$ cat config.mk
export PLATFORM = ihp-sg13g2
export DESIGN_NAME = square_wave_gen
export DESIGN_NICKNAME = d
export VERILOG_FILES = /design/src/rtl/square_gen_pkg.sv /design/src/rtl/square_wave_gen.sv
export SDC_FILE = /design/constraint.sdc
export NUM_CORES = 1
export LEC_CHECK = 0
export BUFFER_PORTS_ARGS = -buffer_cell sg13g2_buf_4
export CAP_MARGIN = 10
export CORE_UTILIZATION = 37
export CTS_CLUSTER_DIAMETER = 120
export DETAILED_ROUTE_END_ITERATION = 8
export HOLD_SLACK_MARGIN = 0.15
export SLEW_MARGIN = 20
export SYNTH_ARGS = -nofsm -noshare
export SYNTH_HDL_FRONTEND = slang
export SYNTH_SLANG_ARGS = --single-unit
export TNS_END_PERCENT = 1
$ cat constraint.sdc
create_clock -name clk -period 2.4 [get_ports clk]
set_input_delay 0 -clock clk [delete_from_list [all_inputs] [get_ports clk]]
set_output_delay 0 -clock clk [all_outputs]
set_load 0.1 [all_outputs]
$ cat src/rtl/square_gen_pkg.sv
// Shared types and default widths for the programmable square-wave generator.
//
// Contents:
//   PERIOD_W_DEF  default width of period / high-time fields (matches the detector period width)
//   CNT_W_DEF     default width of the burst cycle count
//   sq_state_t    generator state (idle, high phase, low phase)
//   cfg_t         one configuration record {period, high, cycles} at default widths
package square_gen_pkg;

   localparam int unsigned PERIOD_W_DEF = 18;
   localparam int unsigned CNT_W_DEF    = 16;

   typedef enum logic [1:0] {
      StIdle,
      StHigh,
      StLow
   } sq_state_t;

   typedef struct packed {
      logic [PERIOD_W_DEF-1:0] period;
      logic [PERIOD_W_DEF-1:0] high;
      logic [CNT_W_DEF-1:0]    cycles;
   } cfg_t;

endpackage

$ cat src/rtl/square_wave_gen.sv
// Programmable square-wave generator. Produces a wave of period P and high time H (both in clk
// cycles) for N periods (N = 0: run until stopped). Configuration is double-buffered: an accepted
// configuration sits in a shadow set and is copied to the active set only in IDLE or on the
// cycle that ends a LOW phase, so the output never glitches mid-period.
//
// Ports:
//   clk          sole clock
//   rst          synchronous active-high reset
//   cfg_valid    configuration offered; accepted when cfg_valid && cfg_ready
//   cfg_ready    shadow set empty
//   cfg_period   full period P
//   cfg_high     high time H
//   cfg_cycles   burst length N in periods, 0 = continuous
//   start        leave IDLE (ignored unless an active configuration exists and stop is low)
//   stop         graceful stop: the current period completes first
//   signal_out   generated square wave
//   busy         generator not in IDLE
//   done         one-cycle pulse on return to IDLE
//   cfg_err      one-cycle pulse when an accepted configuration is invalid (dropped)
//   period_cnt   periods completed since the last start, saturating
module square_wave_gen
   import square_gen_pkg::*;
#(
   parameter int unsigned PERIOD_W = PERIOD_W_DEF,
   parameter int unsigned CNT_W    = CNT_W_DEF
) (
   input  logic                clk,
   input  logic                rst,
   input  logic                cfg_valid,
   output logic                cfg_ready,
   input  logic [PERIOD_W-1:0] cfg_period,
   input  logic [PERIOD_W-1:0] cfg_high,
   input  logic [CNT_W-1:0]    cfg_cycles,
   input  logic                start,
   input  logic                stop,
   output logic                signal_out,
   output logic                busy,
   output logic                done,
   output logic                cfg_err,
   output logic [CNT_W-1:0]    period_cnt
);

   sq_state_t state_q, state_d;

   logic [PERIOD_W-1:0] phase_q, phase_d;

   // Active configuration drives the waveform.
   logic [PERIOD_W-1:0] act_period_q, act_period_d;
   logic [PERIOD_W-1:0] act_high_q, act_high_d;
   logic [CNT_W-1:0]    act_cycles_q, act_cycles_d;

   // Shadow configuration waiting for the next apply point.
   logic [PERIOD_W-1:0] shd_period_q, shd_period_d;
   logic [PERIOD_W-1:0] shd_high_q, shd_high_d;
   logic [CNT_W-1:0]    shd_cycles_q, shd_cycles_d;
   logic                pend_q, pend_d;

   logic                stop_q, stop_d;
   logic [CNT_W-1:0]    period_cnt_q, period_cnt_d;

   logic signal_out_q, signal_out_d;
   logic busy_q, busy_d;
   logic done_q, done_d;
   logic cfg_err_q, cfg_err_d;

   logic                cfg_fire;
   logic                cfg_ok;
   logic                phase_last;
   logic                boundary;
   logic                apply;
   logic                go;
   logic                finish;
   logic [PERIOD_W-1:0] low_len;
   logic [CNT_W-1:0]    cnt_inc;

   // ---------------------------------------------------------------------------------------
   // Shared decode
   // ---------------------------------------------------------------------------------------
   always_comb begin
      cfg_fire   = cfg_valid && !pend_q;
      cfg_ok     = (cfg_period >= PERIOD_W'(2)) && (cfg_high >= PERIOD_W'(1)) &&
                   (cfg_high < cfg_period);
      phase_last = (phase_q == '0);
      // Last LOW cycle: the edge that closes one period and may open the next.
      boundary   = (state_q == StLow) && phase_last;
      apply      = pend_q && ((state_q == StIdle) || boundary);
      // Start is judged against the post-apply active set so the first HIGH uses it.
      go         = (state_q == StIdle) && start && !stop && (act_period_d != '0);
      // Wraps to 0 when period_cnt is saturated, so a saturated count never matches N.
      cnt_inc    = period_cnt_q + CNT_W'(1);
      // The burst test uses the configuration that governed the period just ending.
      finish     = boundary &&
                   (stop_q || stop || ((act_cycles_q != '0) && (cnt_inc == act_cycles_q)));
      // Validity (1 <= H < P) keeps this at least 1.
      low_len    = act_period_q - act_high_q;
   end

   // ---------------------------------------------------------------------------------------
   // Configuration, stop latch and period counter
   // ---------------------------------------------------------------------------------------
   always_comb begin
      act_period_d = act_period_q;
      act_high_d   = act_high_q;
      act_cycles_d = act_cycles_q;
      shd_period_d = shd_period_q;
      shd_high_d   = shd_high_q;
      shd_cycles_d = shd_cycles_q;
      pend_d       = pend_q;
      stop_d       = stop_q;
      period_cnt_d = period_cnt_q;

      if (apply) begin
         act_period_d = shd_period_q;
         act_high_d   = shd_high_q;
         act_cycles_d = shd_cycles_q;
         pend_d       = 1'b0;
      end

      // Accept needs pend_q clear and apply needs it set, so the two never coincide.
      if (cfg_fire && cfg_ok) begin
         shd_period_d = cfg_period;
         shd_high_d   = cfg_high;
         shd_cycles_d = cfg_cycles;
         pend_d       = 1'b1;
      end

      if (state_d == StIdle) begin
         stop_d = 1'b0;
      end else if ((state_q != StIdle) && stop) begin
         stop_d = 1'b1;
      end

      if (go) begin
         period_cnt_d = '0;
      end else if (boundary && !(&period_cnt_q)) begin
         period_cnt_d = cnt_inc;
      end
   end

   // ---------------------------------------------------------------------------------------
   // Next-state logic
   // ---------------------------------------------------------------------------------------
   always_comb begin
      state_d = state_q;
      phase_d = phase_q;

      unique case (state_q)
         StIdle: begin
            if (go) begin
               state_d = StHigh;
               phase_d = act_high_d - PERIOD_W'(1);
            end
         end
         StHigh: begin
            if (phase_last) begin
               state_d = StLow;
               phase_d = low_len - PERIOD_W'(1);
            end else begin
               phase_d = phase_q - PERIOD_W'(1);
            end
         end
         StLow: begin
            if (phase_last) begin
               if (finish) begin
                  state_d = StIdle;
               end else begin
                  state_d = StHigh;
                  phase_d = act_high_d - PERIOD_W'(1);
               end
            end else begin
               phase_d = phase_q - PERIOD_W'(1);
            end
         end
         default: begin
            state_d = StIdle;
         end
      endcase
   end

   // ---------------------------------------------------------------------------------------
   // Output logic (registered, so decoded from the next state)
   // ---------------------------------------------------------------------------------------
   always_comb begin
      signal_out_d = (state_d == StHigh);
      busy_d       = (state_d != StIdle);
      done_d       = finish;
      cfg_err_d    = cfg_fire && !cfg_ok;
   end

   // ---------------------------------------------------------------------------------------
   // State register
   // ---------------------------------------------------------------------------------------
   always_ff @(posedge clk) begin
      if (rst) begin
         state_q      <= StIdle;
         phase_q      <= '0;
         act_period_q <= '0;
         act_high_q   <= '0;
         act_cycles_q <= '0;
         shd_period_q <= '0;
         shd_high_q   <= '0;
         shd_cycles_q <= '0;
         pend_q       <= 1'b0;
         stop_q       <= 1'b0;
         period_cnt_q <= '0;
         signal_out_q <= 1'b0;
         busy_q       <= 1'b0;
         done_q       <= 1'b0;
         cfg_err_q    <= 1'b0;
      end else begin
         state_q      <= state_d;
         phase_q      <= phase_d;
         act_period_q <= act_period_d;
         act_high_q   <= act_high_d;
         act_cycles_q <= act_cycles_d;
         shd_period_q <= shd_period_d;
         shd_high_q   <= shd_high_d;
         shd_cycles_q <= shd_cycles_d;
         pend_q       <= pend_d;
         stop_q       <= stop_d;
         period_cnt_q <= period_cnt_d;
         signal_out_q <= signal_out_d;
         busy_q       <= busy_d;
         done_q       <= done_d;
         cfg_err_q    <= cfg_err_d;
      end
   end

   assign cfg_ready  = !pend_q;
   assign signal_out = signal_out_q;
   assign busy       = busy_q;
   assign done       = done_q;
   assign cfg_err    = cfg_err_q;
   assign period_cnt = period_cnt_q;

endmodule

==> results of run 1 <==
## area by class of cell
cell class                      count  area [um2]
Inverter                           34       185.1
Clock buffer                       49        1504
Sequential cell                   145        7103
Timing Repair Buffer              222        2720
Clock inverter                     15       81.65
Multi-Input combinational cell    898        8735
Fill cell                        2690       23730
Tie cell                          145        1052
## timing repair
action                                  in CTS  in global routing
endpoints found under the setup margin       0                  8
endpoints found under the hold margin       72                  0
hold buffers                                59                  0
setup buffers                                0                  1
gates resized for setup                      0                  2
## state kept, by name (all words and copies together) (netlist names)
signal	cells
act_high_q	18
shd_high_q	18
shd_cycles_q	16
cfg_err	1
act_cycles_q	16
period_cnt	16
shd_period_q	18
act_period_q	18
state_q	2
done	1
busy	1
phase_q	18
stop_q	1
pend_q	1
## final timing paths
path | startpoint | endpoint | depth (start not counted)
setup reg to reg | period_cnt[2] | phase_q[10] | 11
hold / removal | cfg_cycles[6] | shd_cycles_q[6] | 4
hold reg to reg | shd_cycles_q[5] | act_cycles_q[5] | 2
setup / recovery | cfg_high[5] | shd_period_q[7] | 15
## report_power, final
part	internal [W]	switching, W
clock network	0.00199	0.000870
registers	0.00345	0.0000884
logic	0.000499	0.000608
## cells by family after synthesis
logic type	count (synthesis)	share of synthesized area [%]
compound gates	255	14.75
xor+xnor	85	7.302
buf+inv	123	6.239
flops	145	42.04
mux	18	1.965
other cells	1	0.04295
simple gates	540	27.66
## cells in the final DEF (no fill, tap or decap), types with 2 or more instances in the layout
cell type and instances:
a21o_1 10, a21oi_1 146, a221oi_1 19, a22oi_1 16, and2_1 20, and4_1 4, buf_1 81, buf_16 16
buf_2 4, buf_4 78, buf_8 33, dfrbpq_1 145, dlygate4sd3_1 59, inv_1 49, mux2_1 15, mux2_2 3
nand2_1 182, nand2b_1 89, nand2b_2 2, nand3_1 27, nand4_1 13, nor2_1 80, nor2_2 3, nor2b_1 40
nor3_1 22, nor3_2 2, nor4_1 25, nor4_2 4, o21ai_1 62, or2_1 9, or3_1 7, or4_1 6
tiehi 145, xnor2_1 50, xor2_1 35
## cells in the mapped netlist (5+ instances only)
| master | count |
|---|---|
| a21o_1 | 10 |
| a21oi_1 | 146 |
| a221oi_1 | 19 |
| a22oi_1 | 16 |
| and2_1 | 20 |
| and4_1 | 5 |
| buf_1 | 59 |
| buf_2 | 14 |
| buf_4 | 7 |
| buf_8 | 9 |
| dfrbpq_1 | 145 |
| inv_1 | 34 |
| mux2_1 | 15 |
| nand2_1 | 182 |
| nand2b_1 | 89 |
| nand3_1 | 27 |
| nand4_1 | 13 |
| nor2_1 | 80 |
| nor2b_1 | 40 |
| nor3_1 | 22 |
| nor4_1 | 25 |
| o21ai_1 | 62 |
| or2_1 | 9 |
| or3_1 | 7 |
| or4_1 | 6 |
| xnor2_1 | 50 |
| xor2_1 | 35 |
## routing by layer
layer	global-route usage [%]	vias up	share of wire, %
Metal5	0	-	0.037
Metal4	0.1409	2	2.5
Metal3	13.09	137	47
Metal2	18.09	3781	51
Metal1	-	4581	-
## critical path, cell delays in order
cell and delay, ns:
dlygate4sd3_1 0.36, buf_4 0.09, nand2b_1 0.11, a221oi_1 0.23, nor2_1 0.10, nor2_1 0.09, o21ai_1 0.08, a221oi_1 0.15
o21ai_1 0.09, a21o_1 0.14, a21oi_1 0.31, buf_1 0.20, nand2b_1 0.09, a21oi_1 0.06, dlygate4sd3_1 0.37
## stage by stage
step	setup slack, ns	util (%)	total power [W]	area, um2	cells
final	0.1782	47.39	0.007511	21380	1508
after global routing	0.02554	47.39	0.007802	21380	1508
after CTS	0.1457	47.35	0.007539	21360	1507
after detailed placement	0.1855	41.70	0.004592	18810	1384
after global placement	0.2760	41.70	0.004581	18810	1384
after floorplan	0.1031	-	0.004352	17940	1311
==> results.yml, run 1 <==
run_status:
  status: "complete, but fails checks"
  violations: "fanout limit"
routing:
  first_pass_iters: 4
  drt_wl_total_mm: 35.51
  drt-initial-drc-count: 348
  antenna_left: 0
  viasPerCell: 5.637
  wire_per_inst_um: 23.55
  metal3WireLength_mm: 16.67
  wl_metal2_mm: 17.95
  vias: 8501
  wl_metal4_um: 873
  drc: 0
timing:
  fin_crit_sh_pct: 92.58
  drv_fanout: 1
  final.setup.tns_ns: 0
  fmax_mhz: 450.1
  whs_ns: 0.1885
  setup_viol: 0
  finalMaxSlewViolations: 0
  hold_violations: 0
  maxSlewHeadroom_pct: 84.65
  skew_ns: 0.01186
  rsz0062_at_grt: "false"
  fin_crit_ns: 2.222
  worst_slew_pin_slew_ns: 0.3849
worst_hold_path:
  worstHoldPathType: "primary input to register"
global_routing:
  grt_pass1_vias: 8918
  antenna_found_initial: 0
  grt_overflow_total: 0
  grtUsageTotal_pct: 7.714
  grt_start_max_net_pins: 17
  grt_pass1_wl_mm: 56.68
clock_tree:
  clockRootBuffer: "buf_8"
  clock-sinks: 145
  cts_buffer_depth: 3
  insertion_delay_ns: 0.37
  htreeDepth: 5
  clk_pin_slew_worst_paths_ns: 0.02
  cts_tree: "built"
  numCtsBuffers: 49
yosys:
  synth_area_um2: 16900
  seq_area_frac_synth_pct: 42.04
  ys_dominant_reg_cell: "dfrbpq_1"
  synth_top_area_cell: "dfrbpq_1"
  ys_warn_count: 1
  synth_top_area_share_pct: 42.04
  synthCells: 1167
  synth_seq_cells: 145
  ys_types: 39
  avgSynthCellArea_um2: 14.48
  synthTopCellsByArea: "dfrbpq_1 (42%), a21oi_1 (7.8%), nand2_1 (7.8%)"
power_and_ir_drop:
  powerDensity_nw_per_um2: 351.3
  vdd_drop_max_mv: 9.244
  leakage_nw: 1603
run:
  max-cap-violations: 0
critical_path:
  critPathLaunchType: "primary input"
  worstSetupPathType: "primary input to register"
  crit_path_max_fanout: 7
  cp.required_ns: 2.65
  cp-end-kind: "register"
  arrival_ns: 2.47
  rrSetupSlack_ns: 0.21
place:
  hpwl_mm: 27.21
  gp_congestion: 0.5352
  io_buffer_count: 77
finish:
  nets: 1552
  drive_gt1_share_pct: 9.947
  syn2layout_area_growth_pct: 26.53
  n_antenna_cell: 0
floorplan:
  dieArea_um2: 61850
  io_pins: 78
  die_x_um: 248.7
  die_h_um: 248.7
  std_cell_rows: 56
  taps: 0
  fp.coreArea_um2: 45110
  start_util_pct: 37.46
No activity file was read; power rests on OpenSTA's default activity.
==> run 2: changes to the inputs <==
clock period = 1.8 ns   (was 2.4 ns; I/O delays follow)
==> results.yml, run 2 (synthesized netlist as in run 1, its figures left out) <==
place:
  place_ws_ns: -0.1970
  placed_cell_area_um2: 20080
  gp_congestion: 0.5192
  io_buffer_count: 77
  hpwl_mm: 28.72
  dp.cells: 1528
worst_hold_path:
  hold_depth: 4
  worstHoldPathType: "primary input to register"
clock_tree:
  insertion_delay_ns: 0.38
  htreeDepth: 5
  cts_tree: "built"
  clock-sinks: 145
  clockRootBuffer: "buf_8"
  clk_pin_slew_worst_paths_ns: 0.03
  numCtsBuffers: 49
  cts_buffer_depth: 3
timing:
  hold_violations: 0
  setup_viol: 19
  whs_ns: 0.1844
  drv_fanout: 1
  fin_crit_ns: 1.972
  finalMaxSlewViolations: 0
  rsz0062_at_grt: "true"
  fin_crit_sh_pct: 109.6
  fmax_mhz: 507.0
  worst_slew_pin_slew_ns: 0.3328
  finalWorstSetupSlack_ns: -0.1724
  skew_ns: 0.01260
  maxSlewHeadroom_pct: 86.73
critical_path:
  critPathLaunchType: "register"
  cp.required_ns: 2.05
  rr_worst_depth: 13
  cp_top_family: "simple AND/OR/NAND/NOR gates"
  arrival_ns: 2.23
  path_depth: 13
  cp_num_buf_inv: 3
  slowest_delay_ns: 0.23
  cp_cell_sequence: "nor4_2 > nand3_1 > or4_1 > a21oi_2 > buf_1 > buf_2 > buf_1 > nor4_1 > o21ai_1 > xor2_1 > o21ai_1 > a22oi_1 > a21oi_1"
  cp-end-kind: "register"
  crit_path_max_fanout: 4
  worstSetupPathType: "register to register"
  crit_path_top_delay_cell: "or4_1"
finish:
  drive_gt1_share_pct: 13.67
  syn2layout_area_growth_pct: 35.60
  layoutNonFillerInstCount: 1661
  n_antenna_cell: 0
  nets: 1705
  layout_commonest_cell: "buf_1"
  layout_common_cells: "buf_1 (182), nand2_1 (179), tiehi (145)"
  fin_area_um2: 22910
global_routing:
  grt_overflow_total: 0
  grtUsageTotal_pct: 8.098
  grt_start_max_net_pins: 17
  grt_pass1_vias: 9577
  grt_pass1_wl_mm: 59.56
  antenna_found_initial: 0
run_status:
  violations: "fanout limit, setup timing"
  status: "complete, but fails checks"
routing:
  drt_wl_total_mm: 37.49
  vias: 9184
  drc: 0
  drt-initial-drc-count: 464
  wire_per_inst_um: 22.57
  first_pass_iters: 5
  antenna_left: 0
  viasPerCell: 5.529
power_and_ir_drop:
  powerDensity_nw_per_um2: 448.2
  leakage_nw: 1533
  power.total_w: 0.01027
  vdd_drop_max_mv: 18.06
floorplan:
  std_cell_rows: 56
  fp.coreArea_um2: 45110
  start_util_pct: 37.46
  die_h_um: 248.7
  taps: 0
  die_x_um: 248.7
  dieArea_um2: 61850
  io_pins: 78
run:
  max-cap-violations: 0
[run 2: changes by cell type in the layout (fill, tap and decap cells not counted), moves of 3 or more]
cell,before,now
buf_1,81,182
buf_2,4,34
buf_4,78,88
dfrbpq_1,145,135
dfrbpq_2,0,10
buf_8,33,42
nor3_1,22,15
nor3_2,2,9
a21oi_1,146,143
a21oi_2,1,4
dlygate4sd3_1,59,62
nand2_1,182,179
nand2_2,0,3
[run 2: worst paths after layout]
kind | from | to | slack (ns)
setup reg to reg | phase_q[0] | phase_q[16] | -0.17
setup / recovery | phase_q[0] | phase_q[16] | -0.17
hold / removal | cfg_cycles[4] | shd_cycles_q[4] | 0.18
hold reg to reg | shd_cycles_q[7] | act_cycles_q[7] | 0.30
[run 2: tightest hold or removal path, cell delays in order]
cell	delay [ns]
dlygate4sd3_1	0.36
buf_4	0.08
nand2_1	0.03
a21oi_1	0.05
[run 2: per-layer routing]
metal | track usage (%) | vias up | wire (um)
Metal2 | 19.45 | 4114 | 19200
Metal3 | 13.33 | 189 | 17180
Metal4 | 0.2184 | 4 | 1092
Metal5 | 0 | - | 15
Metal1 | - | 4877 | -
[run 2: through the flow]
step | util (%) | setup TNS [ns]
finish | 50.79 | -2.010
global route | 50.79 | -5.225
CTS | 50.50 | -1.703
detailed placement | 44.51 | -2.891
global placement | 44.51 | -1.634
floorplan | - | -4.801
[run 2: repair_timing]
action,in CTS,in global routing
hold endpoints to repair,78,1
gates resized for setup,17,20
pin swaps,26,18
endpoints found under the setup margin,37,50
hold buffers,61,1
setup buffers,5,2
[run 2: area by class of cell]
class / instances / area, um2
Sequential cell: 145 / 7122
Tie cell: 145 / 1052
Timing Repair Buffer: 375 / 4131
Fill cell: 2616 / 22200
Multi-Input combinational cell: 898 / 8836
Clock inverter: 15 / 81.65
Clock buffer: 49 / 1504
Inverter: 34 / 185.1
[run 2: power by group]
part           internal [W]  switching [W]
combinational      0.000817       0.000916
sequential          0.00460      0.0000827
clock               0.00266        0.00119
==> run 3: changes to the inputs <==
CORE_ASPECT_RATIO = 2   (was unset)
==> results.yml, run 3 (synthesized netlist as in run 1, its figures left out) <==
global_routing:
  antenna_found_initial: 0
  grt_start_max_net_pins: 17
  grtUsageTotal_pct: 8.201
  grt_pass1_vias: 9263
  grt_overflow_total: 0
  grt_pass1_wl_mm: 59.57
worst_hold_path:
  worstHoldPathType: "primary input to register"
power_and_ir_drop:
  leakage_nw: 1471
  vdd_drop_max_mv: 6.140
  power.total_w: 0.01189
  powerDensity_nw_per_um2: 496.7
timing:
  drv_fanout: 1
  hold_violations: 0
  fin_crit_ns: 2.000
  fmax_mhz: 500.1
  maxSlewHeadroom_pct: 87.33
  finalMaxSlewViolations: 0
  setup_viol: 21
  finalWorstSetupSlack_ns: -0.1996
  whs_ns: 0.2019
  rsz0062_at_grt: "true"
  skew_ns: 0.007510
  fin_crit_sh_pct: 111.1
  worst_slew_pin_slew_ns: 0.3178
clock_tree:
  cts_buffer_depth: 3
  clockRootBuffer: "buf_16"
  insertion_delay_ns: 0.29
  numCtsBuffers: 49
  clock-sinks: 145
  cts_tree: "built"
  clk_pin_slew_worst_paths_ns: 0.02
  htreeDepth: 5
routing:
  wire_per_inst_um: 22.52
  first_pass_iters: 7
  drt_wl_total_mm: 38.01
  drc: 0
  vias: 9438
  drt-initial-drc-count: 549
  antenna_left: 0
  viasPerCell: 5.591
critical_path:
  cp_cell_sequence: "nor4_2 > nand3_1 > or4_1 > a21oi_2 > buf_1 > mux2_2 > or2_1 > xnor2_1 > mux2_1 > mux2_1 > nor2_2 > nor3_2"
  cp.required_ns: 1.96
  arrival_ns: 2.16
  crit_path_max_fanout: 7
  critPathLaunchType: "register"
  cp_num_buf_inv: 1
  cp-end-kind: "register"
  worstSetupPathType: "register to register"
  slowest_delay_ns: 0.26
  crit_path_top_delay_cell: "or4_1"
  crit_path_frequent_cell: "mux2_1"
  cp_top_family: "simple AND/OR/NAND/NOR gates"
place:
  gp_congestion: 0.4931
  io_buffer_count: 77
  dp.cells: 1546
  place_ws_ns: -0.2932
  hpwl_mm: 29.56
finish:
  nets: 1732
  layout_common_cells: "buf_1 (203), nand2_1 (180), tiehi (145)"
  drive_gt1_share_pct: 14.40
  fillers: 2598
  n_antenna_cell: 0
  seqCellArea_um2: 7123
  layoutNonFillerInstCount: 1688
  multi_input_area_um2: 8851
  layout_commonest_cell: "buf_1"
  syn2layout_area_growth_pct: 41.70
floorplan:
  dieArea_um2: 62760
  die_x_um: 186.1
  fp.coreArea_um2: 45010
  start_util_pct: 37.54
  std_cell_rows: 79
  io_pins: 78
  die_h_um: 337.2
  taps: 0
run:
  max-cap-violations: 0
run_status:
  violations: "fanout limit, setup timing"
  status: "complete, but fails checks"
==> run 3: changes by cell type in the layout (fill, tap and decap cells not counted), moves of 5 or more <==
cell / previous run / this run
buf_8: 42 / 15
buf_1: 182 / 203
dlygate4sd3_1: 62 / 57
buf_4: 88 / 95
buf_16: 16 / 49
==> run 3: stage by stage <==
stage          util, %  TNS (ns)  instance area, um2
5_1_grt          53.20    -7.010               23940
2_1_floorplan        -    -4.801               17970
6_report         53.20    -2.953               23940
3_3_place_gp     45.06    -4.878               20280
3_5_place_dp     45.06    -7.099               20280
4_1_cts          52.70    -2.334               23720
==> run 3: path summary, 6_finish.rpt <==
path	from	to	slack, ns	depth (start not counted)
max reg2reg	phase_q[2]	phase_q[12]	-0.20	12
max	phase_q[2]	phase_q[12]	-0.20	12
min reg2reg	shd_cycles_q[5]	act_cycles_q[5]	0.30	2
min	start	state_q[0]	0.20	8
==> run 3: worst register-to-register path, delay by kind of cell (launching register included) <==
family                    cells  stage delay, ns
AOI/OAI and AO/OA             1            0.14
xor gates and xnor gates      1            0.10
buffers and inverters         1            0.11
DFF                           1            0.18
muxes                         3            0.48
and+or+nand+nor               6            0.86
==> run 3: layer usage <==
layer,GRT usage (%),up-vias,wire length [um]
Metal5,0,-,4
Metal4,0.6317,2,2494
Metal3,10.42,297,13550
Metal2,23.01,4194,21960
Metal1,-,4945,-
==> run 3: cell type report <==
cell class                 instances  share of cell area, %
timing repair buffer             402                  18.49
inverter                          34                 0.7805
clock buffer                      49                  9.282
sequential                       145                  29.75
tie                              145                  4.395
multi-input combinational        898                  36.96
clock inverter                    15                 0.3410
==> run 3: what timing repair did <==
item | CTS | global route
endpoints found under the hold margin | 75 | 0
setup buffers | 12 | 9
gates resized for setup | 24 | 30
hold buffers | 57 | 0
gates cloned | 0 | 0
pin swaps | 20 | 31
endpoints found under the setup margin | 59 | 67
==> run 3: report_power, final <==
| group | internal (W) | total (W) | switching, W |
|---|---|---|---|
| clock network | 0.00396 | 0.00538 | 0.00141 |
| registers | 0.00461 | 0.00469 | 0.0000835 |
| logic | 0.000869 | 0.00182 | 0.000954 |
| total | 0.00944 | 0.0119 | 0.00245 |
